This run uses the IHP SG13G2 PDK with a modified .lib file. The gates' delay, capacitance and power values were changed, so the results differ from those of the original IHP SG13G2. The other PDK files (.lef, .gds, wire RC) are unchanged.

--- config.mk ---
export PLATFORM = ihp-sg13g2
export DESIGN_NAME = ras_spill_ctrl
export DESIGN_NICKNAME = d
export VERILOG_FILES = /design/src/rtl/ras_pkg.sv /design/src/rtl/ras_spill_ctrl.sv
export SDC_FILE = /design/constraint.sdc
export NUM_CORES = 1
export LEC_CHECK = 0
export ABC_AREA = 0
export BUFFER_PORTS_ARGS = -buffer_cell sg13g2_buf_4
export CELL_PAD_IN_SITES_DETAIL_PLACEMENT = 0
export CELL_PAD_IN_SITES_GLOBAL_PLACEMENT = 2
export CORE_UTILIZATION = 29
export DETAILED_ROUTE_END_ITERATION = 6
export LIB_FILES = /design/modified/sg13g2_stdcell_typ_1p20V_25C.lib
export PLACE_DENSITY_LB_ADDON = 0.2
export SYNTH_ARGS = -nofsm -noshare
export SYNTH_HDL_FRONTEND = slang
export SYNTH_SLANG_ARGS = --single-unit
export TNS_END_PERCENT = 10
--- constraint.sdc ---
create_clock -name clk -period 1.8 [get_ports clk]
set_input_delay 0.18 -clock clk [delete_from_list [all_inputs] [get_ports clk]]
set_output_delay 0.18 -clock clk [all_outputs]
set_load 0.02 [all_outputs]
--- src/rtl/ras_pkg.sv ---
// Shared types and helpers for the return-address-stack spill path.
// Holds the spill FSM encoding, word size and count-width function.
package ras_pkg;

  typedef enum logic [2:0] {
    S_IDLE,
    S_SPILL_WR,
    S_SPILL_POP,
    S_FILL_RD,
    S_FILL_PUSH
  } spill_state_t;

  localparam int WORD_BYTES = 4;

  function automatic int cnt_width(input int depth);
    return $clog2(depth + 1);
  endfunction

endpackage

--- src/rtl/ras_spill_ctrl.sv ---
// Spills the oldest RAS entries to a memory-backed LIFO and refills them.
// One entry per episode pass; IDLE re-evaluates thresholds after each.
module ras_spill_ctrl
  import ras_pkg::*;
#(
  parameter int              DATA_WIDTH  = 32,
  parameter int              ADDR_WIDTH  = 32,
  parameter logic [ADDR_WIDTH-1:0] SPILL_BASE = 32'h0000_F000,
  parameter int              SPILL_DEPTH = 256
) (
  input  logic                  clk,
  input  logic                  rst,
  input  logic                  ena,
  input  logic                  over_thresh,
  input  logic                  under_thresh,
  input  logic                  full,
  input  logic                  empty,
  input  logic [DATA_WIDTH-1:0] dout_bottom,
  output logic                  push_bottom,
  output logic                  pop_bottom,
  output logic [DATA_WIDTH-1:0] din_bottom,
  output logic                  mem_req,
  output logic                  mem_we,
  output logic [ADDR_WIDTH-1:0] mem_addr,
  output logic [DATA_WIDTH-1:0] mem_wdata,
  input  logic                  mem_ack,
  input  logic [DATA_WIDTH-1:0] mem_rdata,
  output logic [cnt_width(SPILL_DEPTH)-1:0] spill_cnt,
  output logic                  busy,
  output logic                  spill_overflow
);

  localparam int CW = cnt_width(SPILL_DEPTH);
  localparam logic [CW-1:0] DEPTH_C = CW'(SPILL_DEPTH);

  spill_state_t state_q, state_d;

  logic [CW-1:0]         cnt_q, cnt_d;
  logic [ADDR_WIDTH-1:0] addr_q, addr_d;
  logic                  we_q, we_d;
  logic [DATA_WIDTH-1:0] wdata_q, wdata_d;
  logic [DATA_WIDTH-1:0] din_q, din_d;
  logic                  ovf_q, ovf_d;

  logic [ADDR_WIDTH-1:0] off_cur;
  logic [ADDR_WIDTH-1:0] off_top;

  assign off_cur = ADDR_WIDTH'(cnt_q) * ADDR_WIDTH'(WORD_BYTES);
  assign off_top = ADDR_WIDTH'(cnt_q - CW'(1)) * ADDR_WIDTH'(WORD_BYTES);

  logic do_spill;
  logic do_ovf;
  logic do_fill;

  assign do_spill = ena & over_thresh & ~empty & (cnt_q < DEPTH_C);
  assign do_ovf   = ena & over_thresh & (cnt_q == DEPTH_C);
  assign do_fill  = ena & under_thresh & ~full & (cnt_q != '0);

  always_comb begin
    state_d = state_q;
    cnt_d   = cnt_q;
    addr_d  = addr_q;
    we_d    = we_q;
    wdata_d = wdata_q;
    din_d   = din_q;
    ovf_d   = ovf_q;
    unique case (state_q)
      S_IDLE: begin
        if (do_spill) begin
          state_d = S_SPILL_WR;
          wdata_d = dout_bottom;
          addr_d  = SPILL_BASE + off_cur;
          we_d    = 1'b1;
        end else if (do_ovf) begin
          ovf_d = 1'b1;
        end else if (do_fill) begin
          state_d = S_FILL_RD;
          addr_d  = SPILL_BASE + off_top;
          we_d    = 1'b0;
        end
      end
      S_SPILL_WR: begin
        if (mem_ack) begin
          cnt_d   = cnt_q + CW'(1);
          state_d = S_SPILL_POP;
        end
      end
      S_SPILL_POP: state_d = S_IDLE;
      S_FILL_RD: begin
        if (mem_ack) begin
          din_d   = mem_rdata;
          cnt_d   = cnt_q - CW'(1);
          state_d = S_FILL_PUSH;
        end
      end
      S_FILL_PUSH: state_d = S_IDLE;
      default:     state_d = S_IDLE;
    endcase
  end

  always_ff @(posedge clk) begin
    if (rst) begin
      state_q <= S_IDLE;
      cnt_q   <= '0;
      addr_q  <= '0;
      we_q    <= 1'b0;
      wdata_q <= '0;
      din_q   <= '0;
      ovf_q   <= 1'b0;
    end else begin
      state_q <= state_d;
      cnt_q   <= cnt_d;
      addr_q  <= addr_d;
      we_q    <= we_d;
      wdata_q <= wdata_d;
      din_q   <= din_d;
      ovf_q   <= ovf_d;
    end
  end

  // Stack pulses come straight from state so they can never overlap.
  assign pop_bottom     = (state_q == S_SPILL_POP);
  assign push_bottom    = (state_q == S_FILL_PUSH);
  assign mem_req        = (state_q == S_SPILL_WR) | (state_q == S_FILL_RD);
  assign mem_we         = we_q;
  assign mem_addr       = addr_q;
  assign mem_wdata      = wdata_q;
  assign din_bottom     = din_q;
  assign spill_cnt      = cnt_q;
  assign busy           = (state_q != S_IDLE);
  assign spill_overflow = ovf_q;

endmodule

--- ihp-sg13g2_excerpts/config.mk ---
# Excerpt of ihp-sg13g2/config.mk
# A value set with ?= is a default, which the design's own settings replace.
export DONT_USE_CELLS += \
sg13g2_lgcp_1 \
sg13g2_sighold \
sg13g2_slgcp_1 \
sg13g2_dfrbp_2
export MIN_ROUTING_LAYER    ?= Metal2
export MAX_ROUTING_LAYER    ?= Metal5
--- ihp-sg13g2_excerpts/tech.lef ---
# Excerpt of ihp-sg13g2/lef/sg13g2_tech.lef
LAYER Metal1
  TYPE ROUTING ;
  DIRECTION HORIZONTAL ;
  PITCH 0.42 ;
  WIDTH 0.16 ;
END Metal1
LAYER Metal2
  TYPE ROUTING ;
  DIRECTION VERTICAL ;
  PITCH 0.48 ;
  WIDTH 0.20 ;
END Metal2
LAYER Metal3
  TYPE ROUTING ;
  DIRECTION HORIZONTAL ;
  PITCH 0.42 ;
  WIDTH 0.20 ;
END Metal3
LAYER Metal4
  TYPE ROUTING ;
  DIRECTION VERTICAL ;
  PITCH 0.48 ;
  WIDTH 0.20 ;
END Metal4
LAYER Metal5
  TYPE ROUTING ;
  DIRECTION HORIZONTAL ;
  PITCH 0.42 ;
  WIDTH 0.20 ;
END Metal5
# Excerpt of ihp-sg13g2/lef/sg13g2_stdcell.lef
SITE CoreSite
  CLASS CORE ;
  SIZE 0.48 BY 3.78 ;
END CoreSite
--- ihp-sg13g2_excerpts/setRC.tcl ---
# Excerpt of ihp-sg13g2/setRC.tcl
# Resistance in kohm and capacitance in pF, per um of wire. Final timing uses extracted values instead.
set_layer_rc -layer Metal2 -resistance 2.53519E-03 -capacitance 1.69121E-04
set_layer_rc -layer Metal3 -resistance 1.54329E-03 -capacitance 1.82832E-04
set_layer_rc -layer Metal4 -resistance 6.31424E-04 -capacitance 1.66454E-04
set_layer_rc -layer Metal5 -resistance 6.84051E-04 -capacitance 8.57431E-05
set_wire_rc -signal -resistance 2.07259E-03 -capacitance 1.73072E-04
set_wire_rc -clock -resistance 2.48603E-03 -capacitance 1.44812E-04
--- ihp-sg13g2_excerpts/modified/cells.lib ---
/* modified .lib (not the original values) */
/* Excerpt of the modified library that the flow read. It holds, for a selection of cell families,
   the type with the most instances after synthesis of the first run. Some cells of the worst setup
   path after synthesis of the first run are included. Delay tables are given for some arcs of that
   path, cut to the rows and columns near its slews and loads. Where several tables fit an arc's
   edges, the slowest sets its delay; tables that set no delay on this path are left out. Further
   tables are examples, with their first few index points only. Other cells, attributes and tables
   are omitted. */
/* /design/modified/sg13g2_stdcell_typ_1p20V_25C.lib (modified) */
library (sg13g2_stdcell_typ_1p20V_25C) {
  delay_model : table_lookup;
  capacitive_load_unit (1,pf);
  leakage_power_unit : "1pW";
  time_unit : "1ns";
  voltage_unit : "1V";
  nom_voltage : 1.2;
  power_lut_template (POWER_7x7ds1) {
    variable_1 : input_transition_time;
    variable_2 : total_output_net_capacitance;
  }
  lu_table_template (TIMING_DELAY_7x7ds1) {
    variable_1 : input_net_transition;
    variable_2 : total_output_net_capacitance;
  }
  power_lut_template (passive_POWER_7x1ds1) {
    variable_1 : input_transition_time;
  }
  cell (sg13g2_a21oi_1) {
    area : 9.072;
    cell_leakage_power : 302.219;
    pin (Y) {
      direction : "output";
      function : "!((A1*A2)+B1)";
      timing () {
        related_pin : "A2";
        timing_sense : negative_unate;
        timing_type : combinational;
        cell_fall (TIMING_DELAY_7x7ds1) {
          index_1 ("0.0186, 0.0966, 0.174");
          index_2 ("0.001, 0.0234");
          values ( \
            "0.04635, 0.146538", \
            "0.0768767, 0.186118", \
            "0.0969433, 0.220398" \
          );
        }
      }
      internal_power () {
        related_pin : "B1";
        rise_power (POWER_7x7ds1) {
          index_1 ("0.0186, 0.0966, 0.174");
          index_2 ("0.001, 0.0234");
          values ( \
            "0.00156539, 0.00187772", \
            "0.0015239, 0.00170401", \
            "0.0016314, 0.00165057" \
          );
        }
      }
    }
    pin (A1) {
      direction : "input";
      capacitance : 0.00325503;
    }
    pin (A2) {
      direction : "input";
      capacitance : 0.00329345;
    }
    pin (B1) {
      direction : "input";
      capacitance : 0.00310855;
    }
  }
  cell (sg13g2_and3_1) {
    area : 12.7008;
    cell_leakage_power : 290.391;
    pin (X) {
      direction : "output";
      function : "(A*B*C)";
      timing () {
        related_pin : "A";
        timing_sense : positive_unate;
        timing_type : combinational;
        cell_rise (TIMING_DELAY_7x7ds1) {
          index_1 ("0.0186, 0.0966, 0.174");
          index_2 ("0.001, 0.0234");
          values ( \
            "0.0746173, 0.137372", \
            "0.101011, 0.164189", \
            "0.120225, 0.184677" \
          );
        }
      }
    }
    pin (A) {
      direction : "input";
      capacitance : 0.00286536;
    }
    pin (B) {
      direction : "input";
      capacitance : 0.00284128;
    }
    pin (C) {
      direction : "input";
      capacitance : 0.0028504;
    }
  }
  cell (sg13g2_buf_1) {
    area : 7.2576;
    cell_leakage_power : 225.047;
    pin (X) {
      direction : "output";
      function : "A";
      timing () {
        related_pin : "A";
        timing_sense : positive_unate;
        timing_type : combinational;
        cell_rise (TIMING_DELAY_7x7ds1) {
          index_1 ("0.0186, 0.0966");
          index_2 ("0.001, 0.0234, 0.039");
          values ( \
            "0.0407547, 0.0945583, 0.130291", \
            "0.0680389, 0.122367, 0.158157" \
          );
        }
      }
    }
    pin (A) {
      direction : "input";
      capacitance : 0.00287451;
    }
  }
  cell (sg13g2_dfrbpq_1) {
    area : 48.9888;
    cell_leakage_power : 684.091;
    pin (Q) {
      direction : "output";
      function : "IQ";
      timing () {
        related_pin : "CLK";
        timing_sense : non_unate;
        timing_type : rising_edge;
        cell_fall (TIMING_DELAY_7x7ds1) {
          index_1 ("0.0186, 0.0966");
          index_2 ("0.039, 0.0648");
          values ( \
            "0.311976, 0.3851", \
            "0.360452, 0.433537" \
          );
        }
      }
    }
    pin (CLK) {
      direction : "input";
      capacitance : 0.00332362;
      internal_power () {
        rise_power (passive_POWER_7x1ds1) {
          index_1 ("0.0186, 0.0966");
          values ( \
            "0.00894791, 0.00863501" \
          );
        }
      }
    }
    pin (D) {
      direction : "input";
      capacitance : 0.00170354;
    }
    pin (RESET_B) {
      direction : "input";
      capacitance : 0.00610399;
    }
    ff (IQ,IQN) {
      clear : "RESET_B'";
      clocked_on : "CLK";
      next_state : "D";
    }
  }
  cell (sg13g2_inv_1) {
    area : 5.4432;
    cell_leakage_power : 115.296;
    pin (Y) {
      direction : "output";
      function : "!(A)";
      timing () {
        related_pin : "A";
        timing_sense : negative_unate;
        timing_type : combinational;
        cell_rise (TIMING_DELAY_7x7ds1) {
          index_1 ("0.0186, 0.0966");
          index_2 ("0.001, 0.0234, 0.039");
          values ( \
            "0.0205647, 0.0848969, 0.128137", \
            "0.0398334, 0.127379, 0.172342" \
          );
        }
      }
    }
    pin (A) {
      direction : "input";
      capacitance : 0.00312552;
    }
  }
  cell (sg13g2_mux2_2) {
    area : 19.9584;
    cell_leakage_power : 788.695;
    pin (X) {
      direction : "output";
      function : "(!S*A0)+(S*A1)";
      timing () {
        related_pin : "A0";
        timing_sense : positive_unate;
        timing_type : combinational;
        cell_rise (TIMING_DELAY_7x7ds1) {
          index_1 ("0.0186, 0.0966");
          index_2 ("0.001, 0.0468");
          values ( \
            "0.135917, 0.253321", \
            "0.19281, 0.310889" \
          );
        }
      }
    }
    pin (A0) {
      direction : "input";
      capacitance : 0.00340966;
    }
    pin (A1) {
      direction : "input";
      capacitance : 0.00353658;
    }
    pin (S) {
      direction : "input";
      capacitance : 0.00620188;
    }
  }
  cell (sg13g2_nand2_1) {
    area : 7.2576;
    cell_leakage_power : 157.616;
    pin (Y) {
      direction : "output";
      function : "!(A*B)";
      timing () {
        related_pin : "A";
        timing_sense : negative_unate;
        timing_type : combinational;
        cell_rise (TIMING_DELAY_7x7ds1) {
          index_1 ("0.0186, 0.0966");
          index_2 ("0.001, 0.0234");
          values ( \
            "0.0190831, 0.0729627", \
            "0.0367127, 0.108791" \
          );
        }
      }
      internal_power () {
        related_pin : "B";
        rise_power (POWER_7x7ds1) {
          index_1 ("0.0186, 0.0966, 0.174");
          index_2 ("0.001, 0.0234, 0.039");
          values ( \
            "0.00128516, 0.00138236, 0.0013661", \
            "0.00118465, 0.00129268, 0.0012961", \
            "0.0012613, 0.00125205, 0.0012765" \
          );
        }
      }
    }
    pin (A) {
      direction : "input";
      capacitance : 0.0026262;
    }
    pin (B) {
      direction : "input";
      capacitance : 0.00271009;
    }
  }
  cell (sg13g2_nor2_1) {
    area : 7.2576;
    cell_leakage_power : 121.898;
    pin (Y) {
      direction : "output";
      function : "!(A+B)";
    }
    pin (A) {
      direction : "input";
      capacitance : 0.00361841;
    }
    pin (B) {
      direction : "input";
      capacitance : 0.00347368;
    }
  }
  cell (sg13g2_nor3_2) {
    area : 16.3296;
    pin (Y) {
      direction : "output";
      function : "!(A+B+C)";
      timing () {
        related_pin : "B";
        timing_sense : negative_unate;
        timing_type : combinational;
        cell_rise (TIMING_DELAY_7x7ds1) {
          index_1 ("0.174, 0.3294");
          index_2 ("0.001, 0.0468, 0.078");
          values ( \
            "0.143251, 0.448051, 0.638567", \
            "0.168107, 0.517053, 0.71223" \
          );
        }
      }
    }
    pin (A) {
      direction : "input";
      capacitance : 0.00685403;
    }
    pin (B) {
      direction : "input";
      capacitance : 0.00684464;
    }
    pin (C) {
      direction : "input";
      capacitance : 0.0066305;
    }
  }
  cell (sg13g2_o21ai_1) {
    area : 9.072;
    cell_leakage_power : 315.334;
    pin (Y) {
      direction : "output";
      function : "!((A1+A2)*B1)";
      timing () {
        related_pin : "B1";
        timing_sense : negative_unate;
        timing_type : combinational;
        when : "(!A1 * A2)";
        cell_fall (TIMING_DELAY_7x7ds1) {
          index_1 ("0.174, 0.3294, 0.6408");
          index_2 ("0.0234, 0.039, 0.0648");
          values ( \
            "0.30196, 0.407837, 0.572172", \
            "0.381073, 0.505058, 0.684953", \
            "0.49518, 0.652816, 0.869455" \
          );
        }
      }
    }
    pin (A1) {
      direction : "input";
      capacitance : 0.00370871;
    }
    pin (A2) {
      direction : "input";
      capacitance : 0.00367466;
    }
    pin (B1) {
      direction : "input";
      capacitance : 0.00353059;
    }
  }
  cell (sg13g2_or2_1) {
    area : 9.072;
    cell_leakage_power : 163.151;
    pin (X) {
      direction : "output";
      function : "(A+B)";
      timing () {
        related_pin : "A";
        timing_sense : positive_unate;
        timing_type : combinational;
        cell_rise (TIMING_DELAY_7x7ds1) {
          index_1 ("0.0186, 0.0966, 0.174");
          index_2 ("0.001, 0.0234");
          values ( \
            "0.0772224, 0.167607", \
            "0.128137, 0.219238", \
            "0.160971, 0.253264" \
          );
        }
      }
    }
    pin (A) {
      direction : "input";
      capacitance : 0.00219719;
    }
    pin (B) {
      direction : "input";
      capacitance : 0.00204444;
    }
  }
  cell (sg13g2_tiehi) {
    area : 7.2576;
    cell_leakage_power : 94.0671;
    pin (L_HI) {
      direction : "output";
      function : "1";
    }
  }
  cell (sg13g2_xnor2_1) {
    area : 14.5152;
    pin (Y) {
      direction : "output";
      function : "!(A^B)";
      timing () {
        related_pin : "B";
        timing_sense : positive_unate;
        timing_type : combinational;
        when : "A";
        cell_rise (TIMING_DELAY_7x7ds1) {
          index_1 ("0.174, 0.3294");
          index_2 ("0.001, 0.0234");
          values ( \
            "0.122896, 0.192813", \
            "0.153351, 0.225791" \
          );
        }
      }
    }
    pin (A) {
      direction : "input";
      capacitance : 0.00708346;
    }
    pin (B) {
      direction : "input";
      capacitance : 0.00641127;
    }
  }
  cell (sg13g2_xor2_1) {
    area : 14.5152;
    cell_leakage_power : 282.77;
    pin (X) {
      direction : "output";
      function : "(A^B)";
    }
    pin (A) {
      direction : "input";
      capacitance : 0.00723904;
    }
    pin (B) {
      direction : "input";
      capacitance : 0.00647087;
    }
  }
}
(results with the modified .lib)
Use of the excerpt's cells after synthesis of the first run
instances and area
  cell type                      number  area of all instances (sq um)
  nand2_1                        140     1016.1
  dfrbpq_1                       90      4409.0
  a21oi_1                        74      671.3
  buf_1                          46      333.8
  nor2_1                         24      174.2
  o21ai_1                        17      154.2
  xor2_1                         9       130.6
  and3_1                         8       101.6
  inv_1                          7       38.1
  xnor2_1                        5       72.6
  or2_1                          4       36.3
  nor3_2                         3       49.0
  mux2_2                         1       20.0
  tiehi                          1       7.3
  types not in the excerpt (21)  52      553.3
  all cells                      481     7767.3

Cell delays on the worst setup path before layout of the first run
No wires, ideal clock.

start of the path
  path type = reg2reg
  launch clock arrival = 0.0000 ns

arcs
  cell type  arc     edges       input slew (ns)  fanout  output load (pF)  cell delay (ns)
  dfrbpq_1   CLK->Q  rise->fall  0.0000           10      0.0520            0.3371
  nor3_2     B->Y    fall->rise  0.2095           4       0.0127            0.2292
  o21ai_1    B1->Y   rise->fall  0.1887           7       0.0277            0.3393
  nor3_1     C->Y    fall->rise  0.2891           1       0.0064            0.2392
  xnor2_1    B->Y    rise->rise  0.2168           1       0.0033            0.1387
  a21oi_1    A2->Y   rise->fall  0.0912           1       0.0017            0.0782

end of the path
  arrival = 1.3617 ns
  required time = 1.6361 ns
  setup slack = 0.2744 ns

(results with the modified .lib)
==> flow_metrics.env, run 1 <==
export IMPL_detail_route_iter0_violations=125
export IMPL_detail_route_first_pass_iterations=4
export IMPL_core_sq_mm=0.0259
export IMPL_slew_limit_headroom_pct=88.6
export IMPL_dpl_instance_area_sq_mm=0.0110
export IMPL_grt_start_max_net_pins=17
export IMPL_fmax_mhz=634
export IMPL_period_share_pct=87.7
export IMPL_gp_congestion=0.515
export IMPL_report_final_setup_viol=0
export IMPL_nets=848
export IMPL_synthFlopType="dfrbpq_1"
export IMPL_yosysSeqAreaShare_pct=56.8
export IMPL_drcViolationCount=0
export IMPL_cp_max_fo=8
export IMPL_cp_cell_sequence="or4_1, o21ai_1, a21oi_2, buf_1, buf_1, and3_1, nor3_2"
export IMPL_violations="max-fanout violations"
export IMPL_floorplan_rows=42
export IMPL_fin_area_sq_mm=0.0118
export IMPL_worst_endpoint_arrival_ns=1.67
export IMPL_period_minus_ws_final_ns=1.58
export IMPL_tap_cells=0
export IMPL_worstSetupPathType="reg2reg"
export IMPL_rsz0062_at_grt="false"
export IMPL_crit_path_start_kind="flip-flop"
export IMPL_crit_slowest_cell="or4_1"
export IMPL_cts_resized_gates=0
export IMPL_timing_final_max_slew_violations=0
export IMPL_global_route_overflow_total=0
export IMPL_grt_first_pass_wirelength_um=29300
export IMPL_routed_len_inst_um=25.0
export IMPL_fin_tns_setup_ns=0
export IMPL_synthToLayoutAreaGrowth_pct=51.4
export IMPL_first_global_vias=4187
export IMPL_synthesis_yosys_warnings=1
export IMPL_mostFrequentLayoutCells="buf_4 (165), nand2_1 (140), dfrbpq_1 (90), tiehi (90), a21oi_1 (74)"
export IMPL_cts_hold_buf=0
export IMPL_cts_tree="built"
export IMPL_leakage_nw=1580
export IMPL_power_density_over_cell_area_mw_per_mm2=399
export IMPL_worst_ir_drop_vdd_v=0.00370
export IMPL_num_io_pins=183
export IMPL_floorplan_initialDensity_pct=30.0
export IMPL_tritoncts_buffer_count=17
export IMPL_antenna_found_initial=0
export IMPL_port_buffer_count=164
export IMPL_final_antenna_net_count=0
export IMPL_avgSynthCellArea_sq_um=16.1
export IMPL_post_place_ws_ns=0.225
export IMPL_syn_cell_area_sq_mm=0.00777
export IMPL_number_of_buffers_on_the_longest_clock_path=2
export IMPL_tritoncts_num_sinks=90
export IMPL_post_cts_repair_setup_buffers=0
export IMPL_floorplan_die_height_um=199
export IMPL_cp_required_ns=1.90
export IMPL_floorplan_die_width_um=199
export IMPL_fillCellCount=1614
export IMPL_cts_reportedPaths_clkPinSlew_ns=0.02
export IMPL_postLayoutCoreUtil_pct=45.4
export IMPL_final_worst_setup_slack_ns=0.222
export IMPL_min_delay_path_class="in2reg"
export IMPL_grtUsageTotal_pct=6.64
export IMPL_htree_num_levels=4
export IMPL_critPathTopFamily="simple AND/OR/NAND/NOR gates"
export IMPL_yosysUniqueCellTypes=35
export IMPL_critPathMostFrequentCell="buf_1"
export IMPL_insertion_delay_ns=0.27
export IMPL_layoutNonFillerInstCount=780
export IMPL_crit_path_max_incr_delay_ns=0.37
export IMPL_total_length_of_routed_wires_um=19500
export IMPL_layout_commonest_cell="buf_4"
export IMPL_post_drt_via_cell_ratio=4.90
export IMPL_share_of_cells_above_drive_strength_1_pct=25.8
export IMPL_drv_cap=0
export IMPL_ys_seq_elements=90
export IMPL_synthCells=481
export IMPL_number_of_max_fanout_violations_in_the_final_report=1
export IMPL_cts_root_buf="buf_8"
export IMPL_worst_path_buf_inv=2
export IMPL_post_place_cells=757
export IMPL_hpwlAfterDp_um=16200
export IMPL_worst_slew_pin_transition_ns=0.286
export IMPL_num_vias=3822
export IMPL_fp_dieArea_sq_mm=0.0395
export IMPL_critical_path_endpoint_type="flip-flop"
export IMPL_timing_final_hold_violations=0
export IMPL_insertedDiodeCount=0
export IMPL_outcome="complete, but fails checks"
export IMPL_finClkSkew_ns=0.00513
## logic make-up (layout without fill, tap and decap cells)
family	Yosys count	in the layout	share of synthesized area [%]
AOI/OAI and AO/OA	96	96	11.4
buffers and inverters	57	250	5.40
xor gates and xnor gates	14	14	2.62
other	2	108	0.187
DFF	90	90	56.8
muxes	1	1	0.257
and+or+nand+nor	221	221	23.4
## cells in the mapped netlist, drive strengths merged (7+ instances only)
| cell type | number | share of area [%] |
|---|---|---|
| nor3 | 16 | 2.1 |
| nand2 | 140 | 13 |
| buf | 50 | 4.9 |
| xor2 | 9 | 1.7 |
| a21oi | 75 | 8.8 |
| inv | 7 | 0.49 |
| and3 | 8 | 1.3 |
| dfrbpq | 90 | 57 |
| nor2 | 25 | 2.4 |
| o21ai | 17 | 2.0 |
## worst reg2reg max path, stage delays in order, from the launching register on
cell	delay, ns
dfrbpq_1	0.31
or4_1	0.37
o21ai_1	0.21
a21oi_2	0.13
buf_1	0.14
buf_1	0.10
and3_1	0.07
nor3_2	0.08
## power breakdown
part	switching [mW]	internal [mW]
registers	0.0205	2.24
clock network	0.732	1.37
logic	0.183	0.150
total	0.935	3.76
## stage by stage
step / hold slack (ns) / power, mW
finish: 0.0620 / 4.70
global route: 0.0434 / 4.85
detailed placement: 0.341 / 2.62
floorplan: 0.298 / 2.43
global placement: 0.338 / 2.61
CTS: 0.0498 / 4.74
## flip-flops by register name, indices dropped and copies added (netlist names)
| signal | count |
|---|---|
| state_q | 3 |
| din_bottom | 32 |
| mem_we | 1 |
| mem_addr | 12 |
| spill_cnt | 9 |
| spill_overflow | 1 |
| mem_wdata | 32 |
## final cells by class
class                   count  area (sq um)  share of cell area, %
flip-flops and latches     90          4410                   37.5
multi-input cells         332          2920                   24.9
tie cells                 108           784                   6.66
inverters                   7          38.1                  0.324
repair buffers            220          2800                   23.8
clock buffers              23           804                   6.83
## metal layers
layer	vias up	track usage (%)	routed length, um
Metal5	-	0	0
Metal4	0	0	133
Metal3	19	10.6	8750
Metal2	1679	16.5	10600
Metal1	2124	-	-
## path summary, 6_finish.rpt
check	cells past startpoint	slack, ns	end	startpoint
hold / removal	2	0.06	mem_wdata[19]	rst
setup reg to reg	7	0.22	mem_addr[6]	spill_cnt[6]
setup / recovery	7	0.22	mem_addr[6]	spill_cnt[6]
hold reg to reg	2	0.36	mem_wdata[19]	mem_wdata[19]
Note: power is estimated with default switching activity, not from simulation.
==> run 2: changes to the inputs <==
CORE_UTILIZATION = 31   (was 29)
(results with the modified .lib)
==> run 2 against run 1 <==
- the run still ends with max-fanout violations unresolved
- sequential share of layout area rose by 0.075 points
- clock skew about the same
- count of clock-buffer cells in the layout did not move
- sequential power barely moved
- non-clock buffer count fell by 3
- die area is 5.3% lower
- combinational power is essentially flat
- setup slack worse by 0.033 ns
- utilization rose by 2.6 points
- critical path type unchanged
- critical endpoint unchanged
- highest routed layer unchanged
==> flow_metrics.env, run 2 (same netlist as run 1, synthesis figures left out) <==
export IMPL_timing_final_hold_violations=0
export IMPL_crit_path_start_kind="flip-flop"
export IMPL_grt_busiest_layer="Metal2"
export IMPL_fmax_mhz=621
export IMPL_multi_input_comb_area_sq_mm=0.00292
export IMPL_final_seq_area_sq_mm=0.00441
export IMPL_first_global_vias=4124
export IMPL_cts_tree="built"
export IMPL_final_worst_setup_slack_ns=0.189
export IMPL_report_final_setup_viol=0
export IMPL_nets=845
export IMPL_cts_root_buf="buf_8"
export IMPL_insertedDiodeCount=0
export IMPL_grt_first_pass_wirelength_um=29000
export IMPL_period_minus_ws_final_ns=1.61
export IMPL_worst_r2r_path_depth=7
export IMPL_tap_cells=0
export IMPL_critical_path_endpoint_type="flip-flop"
export IMPL_grt_metal4_usage_pct=0
export IMPL_min_delay_path_class="in2reg"
export IMPL_port_buffer_count=164
export IMPL_post_cts_repair_setup_buffers=0
export IMPL_htree_num_levels=4
export IMPL_number_of_buffers_on_the_longest_clock_path=2
export IMPL_num_io_pins=183
export IMPL_cts_reportedPaths_clkPinSlew_ns=0.02
export IMPL_rsz0062_at_grt="false"
export IMPL_final_antenna_net_count=0
export IMPL_drv_cap=0
export IMPL_hold_path_cell_count=3
export IMPL_total_length_of_routed_wires_um=19200
export IMPL_post_place_ws_ns=0.173
export IMPL_cts_resized_gates=0
export IMPL_worstSetupPathType="reg2reg"
export IMPL_share_of_cells_above_drive_strength_1_pct=25.7
export IMPL_worst_slew_pin_transition_ns=0.292
export IMPL_timing_hold_ws_ns=0.0768
export IMPL_number_of_max_fanout_violations_in_the_final_report=1
export IMPL_violations="max-fanout violations"
export IMPL_core_sq_mm=0.0245
export IMPL_cp_max_fo=8
export IMPL_dpl_instance_area_sq_mm=0.0109
export IMPL_worstReg2RegEnd="mem_addr[6]"
export IMPL_finClkSkew_ns=0.00541
export IMPL_fin_tns_setup_ns=0
export IMPL_slew_limit_headroom_pct=88.4
export IMPL_drcViolationCount=0
export IMPL_leakage_nw=1460
export IMPL_metal3_track_utilization_from_global_routing_pct=10.9
export IMPL_holdCritStartpoint="mem_rdata[5]"
export IMPL_global_route_overflow_total=0
export IMPL_reg2reg_setup_slack_ns=0.19
export IMPL_num_vias=3795
export IMPL_insertion_delay_ns=0.27
export IMPL_antenna_found_initial=0
export IMPL_cp_required_ns=1.89
export IMPL_fillCellCount=1460
export IMPL_outcome="complete, but fails checks"
export IMPL_period_share_pct=89.5
export IMPL_worst_ir_drop_vdd_v=0.0142
export IMPL_use_metal2_pct=17.8
export IMPL_floorplan_die_width_um=193
export IMPL_layoutNonFillerInstCount=777
export IMPL_power_density_over_cell_area_mw_per_mm2=399
export IMPL_min_to="din_bottom[5]"
export IMPL_timing_final_max_slew_violations=0
export IMPL_post_drt_via_cell_ratio=4.88
export IMPL_fp_dieArea_sq_mm=0.0374
export IMPL_tritoncts_num_sinks=90
export IMPL_detail_route_first_pass_iterations=4
export IMPL_hpwlAfterDp_um=16100
export IMPL_routed_len_inst_um=24.8
export IMPL_grt_start_max_net_pins=17
export IMPL_layout_commonest_cell="buf_4"
export IMPL_synthToLayoutAreaGrowth_pct=51.1
export IMPL_floorplan_die_height_um=193
export IMPL_detail_route_iter0_violations=230
export IMPL_post_place_cells=754
export IMPL_worst_endpoint_arrival_ns=1.70
export IMPL_fin_area_sq_mm=0.0117
export IMPL_tritoncts_buffer_count=17
export IMPL_floorplan_initialDensity_pct=31.7
export IMPL_grtUsageTotal_pct=6.99
export IMPL_worst_r2r_startpoint="spill_cnt[6]"
export IMPL_floorplan_rows=41
export IMPL_cts_hold_buf=0
export IMPL_mostFrequentLayoutCells="buf_4 (165), nand2_1 (140), dfrbpq_1 (90), tiehi (90), a21oi_1 (74)"
export IMPL_gp_congestion=0.524
-- run 2: changes by cell type in the layout (fill, tap and decap cells not counted) --
cell | before | now
buf_1 | 51 | 49
buf_2 | 10 | 9
-- run 2: metrics by stage --
stage | power [mW] | utilization, %
floorplan | 2.43 | -
global placement | 2.61 | 44.7
detailed placement | 2.62 | 44.7
CTS | 4.74 | 48.0
global route | 4.85 | 48.0
finish | 4.69 | 48.0
-- run 2: area by class of cell --
| cell class | count | area share, % |
|---|---|---|
| multi-input cells | 332 | 24.9 |
| inverters | 7 | 0.325 |
| flip-flops and latches | 90 | 37.6 |
| clock buffers | 23 | 6.85 |
| tie cells | 108 | 6.68 |
| repair buffers | 217 | 23.7 |
-- run 2: worst max-delay path by stage --
stage,startpoint,endpoint,slack (ns),depth (start not counted)
after floorplan,spill_cnt[1],mem_addr[8],0.27,5
after global placement,spill_cnt[6],mem_addr[5],0.29,7
after detailed placement,spill_cnt[6],mem_addr[6],0.17,7
after CTS,spill_cnt[6],mem_addr[6],0.16,7
after global routing,spill_cnt[6],mem_addr[8],0.008,6
final,spill_cnt[6],mem_addr[6],0.19,7
-- run 2: critical path: stages (launching register included) --
cell      delay [ns]
dfrbpq_1        0.32
or4_1           0.38
o21ai_1         0.21
a21oi_2         0.14
buf_1           0.13
buf_1           0.08
and3_1          0.07
nor3_2          0.10
-- run 2: per-layer routing --
metal / wire length (um) / vias to the layer above / share of wire (%)
Metal1: - / 2120 / -
Metal2: 10800 / 1653 / 56
Metal3: 8270 / 22 / 43
Metal4: 144 / 0 / 0.75
Metal5: 0 / - / 0
-- run 2: report_power, final --
part / switching, mW / internal [mW] / total [mW]
Combinational: 0.181 / 0.150 / 0.331
Sequential: 0.0220 / 2.24 / 2.26
Clock: 0.726 / 1.37 / 2.09
==> run 3: changes to the inputs <==
CORE_MARGIN = 24   (was not set)
HOLD_SLACK_MARGIN = 0.15   (was not set)
(results with the modified .lib)
==> run 3 against run 2 <==
- the flow still finishes with violations (max-fanout violations)
- count of clock-buffer cells in the layout is the same
- setup slack better by 0.033 ns
- clock power about the same
- design area up 9.0%
- non-clock buffer count increased by 66
- critical path type unchanged
- critical endpoint is now mem_addr[8]
- largest power group unchanged
==> flow_metrics.env, run 3 (same netlist as run 1, synthesis figures left out) <==
export IMPL_outcome="complete, but fails checks"
export IMPL_violations="max-fanout violations"
export IMPL_number_of_max_fanout_violations_in_the_final_report=1
export IMPL_antenna_found_initial=0
export IMPL_grtUsageTotal_pct=6.91
export IMPL_cp_required_ns=1.91
export IMPL_swShare_pct=20.2
export IMPL_critical_path_endpoint_type="flip-flop"
export IMPL_rsz0062_at_grt="false"
export IMPL_slew_limit_headroom_pct=89.8
export IMPL_global_route_overflow_total=0
export IMPL_fin_tns_setup_ns=0
export IMPL_tap_cells=0
export IMPL_report_final_setup_viol=0
export IMPL_period_minus_ws_final_ns=1.58
export IMPL_htree_num_levels=4
export IMPL_num_vias=4089
export IMPL_seq_power_share_pct=47.1
export IMPL_insertedDiodeCount=0
export IMPL_tritoncts_buffer_count=17
export IMPL_port_buffer_count=164
export IMPL_final_antenna_net_count=0
export IMPL_finClkSkew_ns=0.00600
export IMPL_p_int_mw=3.83
export IMPL_cp_max_fo=8
export IMPL_worstSetupPathType="reg2reg"
export IMPL_total_length_of_routed_wires_um=21700
export IMPL_drcViolationCount=0
export IMPL_worst_ir_drop_vdd_v=0.00349
export IMPL_mostFrequentLayoutCells="buf_4 (164), nand2_1 (140), dfrbpq_1 (90), tiehi (90), a21oi_1 (74)"
export IMPL_routed_len_inst_um=25.7
export IMPL_leakage_nw=1380
export IMPL_share_clk_of_total_power_pct=43.9
export IMPL_drv_cap=0
export IMPL_reported_net_switching_power_uw=969
export IMPL_floorplan_die_width_um=206
export IMPL_share_of_cells_above_drive_strength_1_pct=23.5
export IMPL_cts_resized_gates=0
export IMPL_timing_hold_ws_ns=0.194
export IMPL_post_drt_via_cell_ratio=4.85
export IMPL_worst_slew_pin_transition_ns=0.255
export IMPL_timing_final_max_slew_violations=0
export IMPL_report_power_total_mw=4.80
export IMPL_floorplan_rows=41
export IMPL_cts_tree="built"
export IMPL_layout_commonest_cell="buf_4"
export IMPL_insertion_delay_ns=0.27
export IMPL_detail_route_iter0_violations=157
export IMPL_cts_reportedPaths_clkPinSlew_ns=0.02
export IMPL_floorplan_initialDensity_pct=31.7
export IMPL_detail_route_first_pass_iterations=5
export IMPL_grt_first_pass_wirelength_um=32500
export IMPL_crit_path_start_kind="flip-flop"
export IMPL_post_cts_repair_setup_buffers=0
export IMPL_combPwrFrac_pct=8.9
export IMPL_fmax_mhz=634
export IMPL_tritoncts_num_sinks=90
export IMPL_gp_congestion=0.565
export IMPL_number_of_buffers_on_the_longest_clock_path=2
export IMPL_num_io_pins=183
export IMPL_fillCellCount=1422
export IMPL_worst_endpoint_arrival_ns=1.69
export IMPL_grt_start_max_net_pins=17
export IMPL_fp_dieArea_sq_mm=0.0426
export IMPL_cts_root_buf="buf_8"
export IMPL_nets=911
export IMPL_min_delay_path_class="in2reg"
export IMPL_core_sq_mm=0.0245
export IMPL_timing_final_hold_violations=0
export IMPL_first_global_vias=4348
export IMPL_power_density_over_cell_area_mw_per_mm2=375
export IMPL_synthToLayoutAreaGrowth_pct=64.8
export IMPL_period_share_pct=87.7
export IMPL_floorplan_die_height_um=206
export IMPL_hpwlAfterDp_um=17300
==> run 3: cell types whose count changed in the layout (fill, tap and decap cells not counted) <==
cell,previous run,this run
buf_4,165,164
dlygate4sd3_1,0,65
buf_1,49,52
buf_2,9,8
==> run 3: critical path: stages, from the launching register on <==
cell	delay (ns)
dfrbpq_1	0.31
or4_1	0.36
o21ai_1	0.21
a21oi_2	0.19
buf_2	0.13
o21ai_1	0.16
a21oi_1	0.06
==> run 3: final cells by class <==
type | instances | area (sq um) | area share (%)
Inverter | 7 | 38.1 | 0.298
Sequential cell | 90 | 4410 | 34.5
Multi-Input combinational cell | 332 | 2920 | 22.9
Timing Repair Buffer | 283 | 3840 | 30.0
Clock buffer | 23 | 804 | 6.28
Tie cell | 108 | 784 | 6.13
==> run 3: stage by stage <==
| step | utilization (%) | area, sq um | worst slack (ns) | std cells |
|---|---|---|---|---|
| final | 52.3 | 12800 | 0.221 | 843 |
| after global routing | 52.3 | 12800 | 0.0963 | 843 |
| after CTS | 52.3 | 12800 | 0.233 | 843 |
| after detailed placement | 44.7 | 10900 | 0.247 | 755 |
| after global placement | 44.7 | 10900 | 0.284 | 755 |
| after floorplan | - | 8540 | 0.274 | 587 |
==> run 3: power by group through the flow <==
stage	registers (mW)	clock network [mW]	logic [mW]
finish	2.26	2.11	0.429
global route	2.27	2.23	0.466
CTS	2.26	2.16	0.427
detailed placement	2.28	0	0.332
global placement	2.28	0	0.332
floorplan	2.30	0	0.135
==> run 3: metal layers <==
metal   vias to the layer above  GRT usage (%)  routed length [um]
Metal5                        -              0                   0
Metal4                        0              0                 151
Metal3                       30           10.3                9110
Metal2                     1811           18.2               12400
Metal1                     2248              -                   -
==> run 3: path summary, 6_finish.rpt <==
| kind | end | slack (ns) | startpoint | cells after the start |
|---|---|---|---|---|
| worst max register to register | mem_addr[8] | 0.22 | spill_cnt[6] | 6 |
| worst min register to register | mem_wdata[4] | 0.36 | mem_wdata[4] | 2 |
| worst min-delay path | state_q[2] | 0.19 | mem_ack | 3 |
| worst max-delay path | mem_addr[8] | 0.22 | spill_cnt[6] | 6 |
==> run 3: repair_timing <==
item,4_1_cts,5_1_grt
endpoints found under the setup margin,0,0
hold buffers,65,0
hold endpoints to repair,65,0
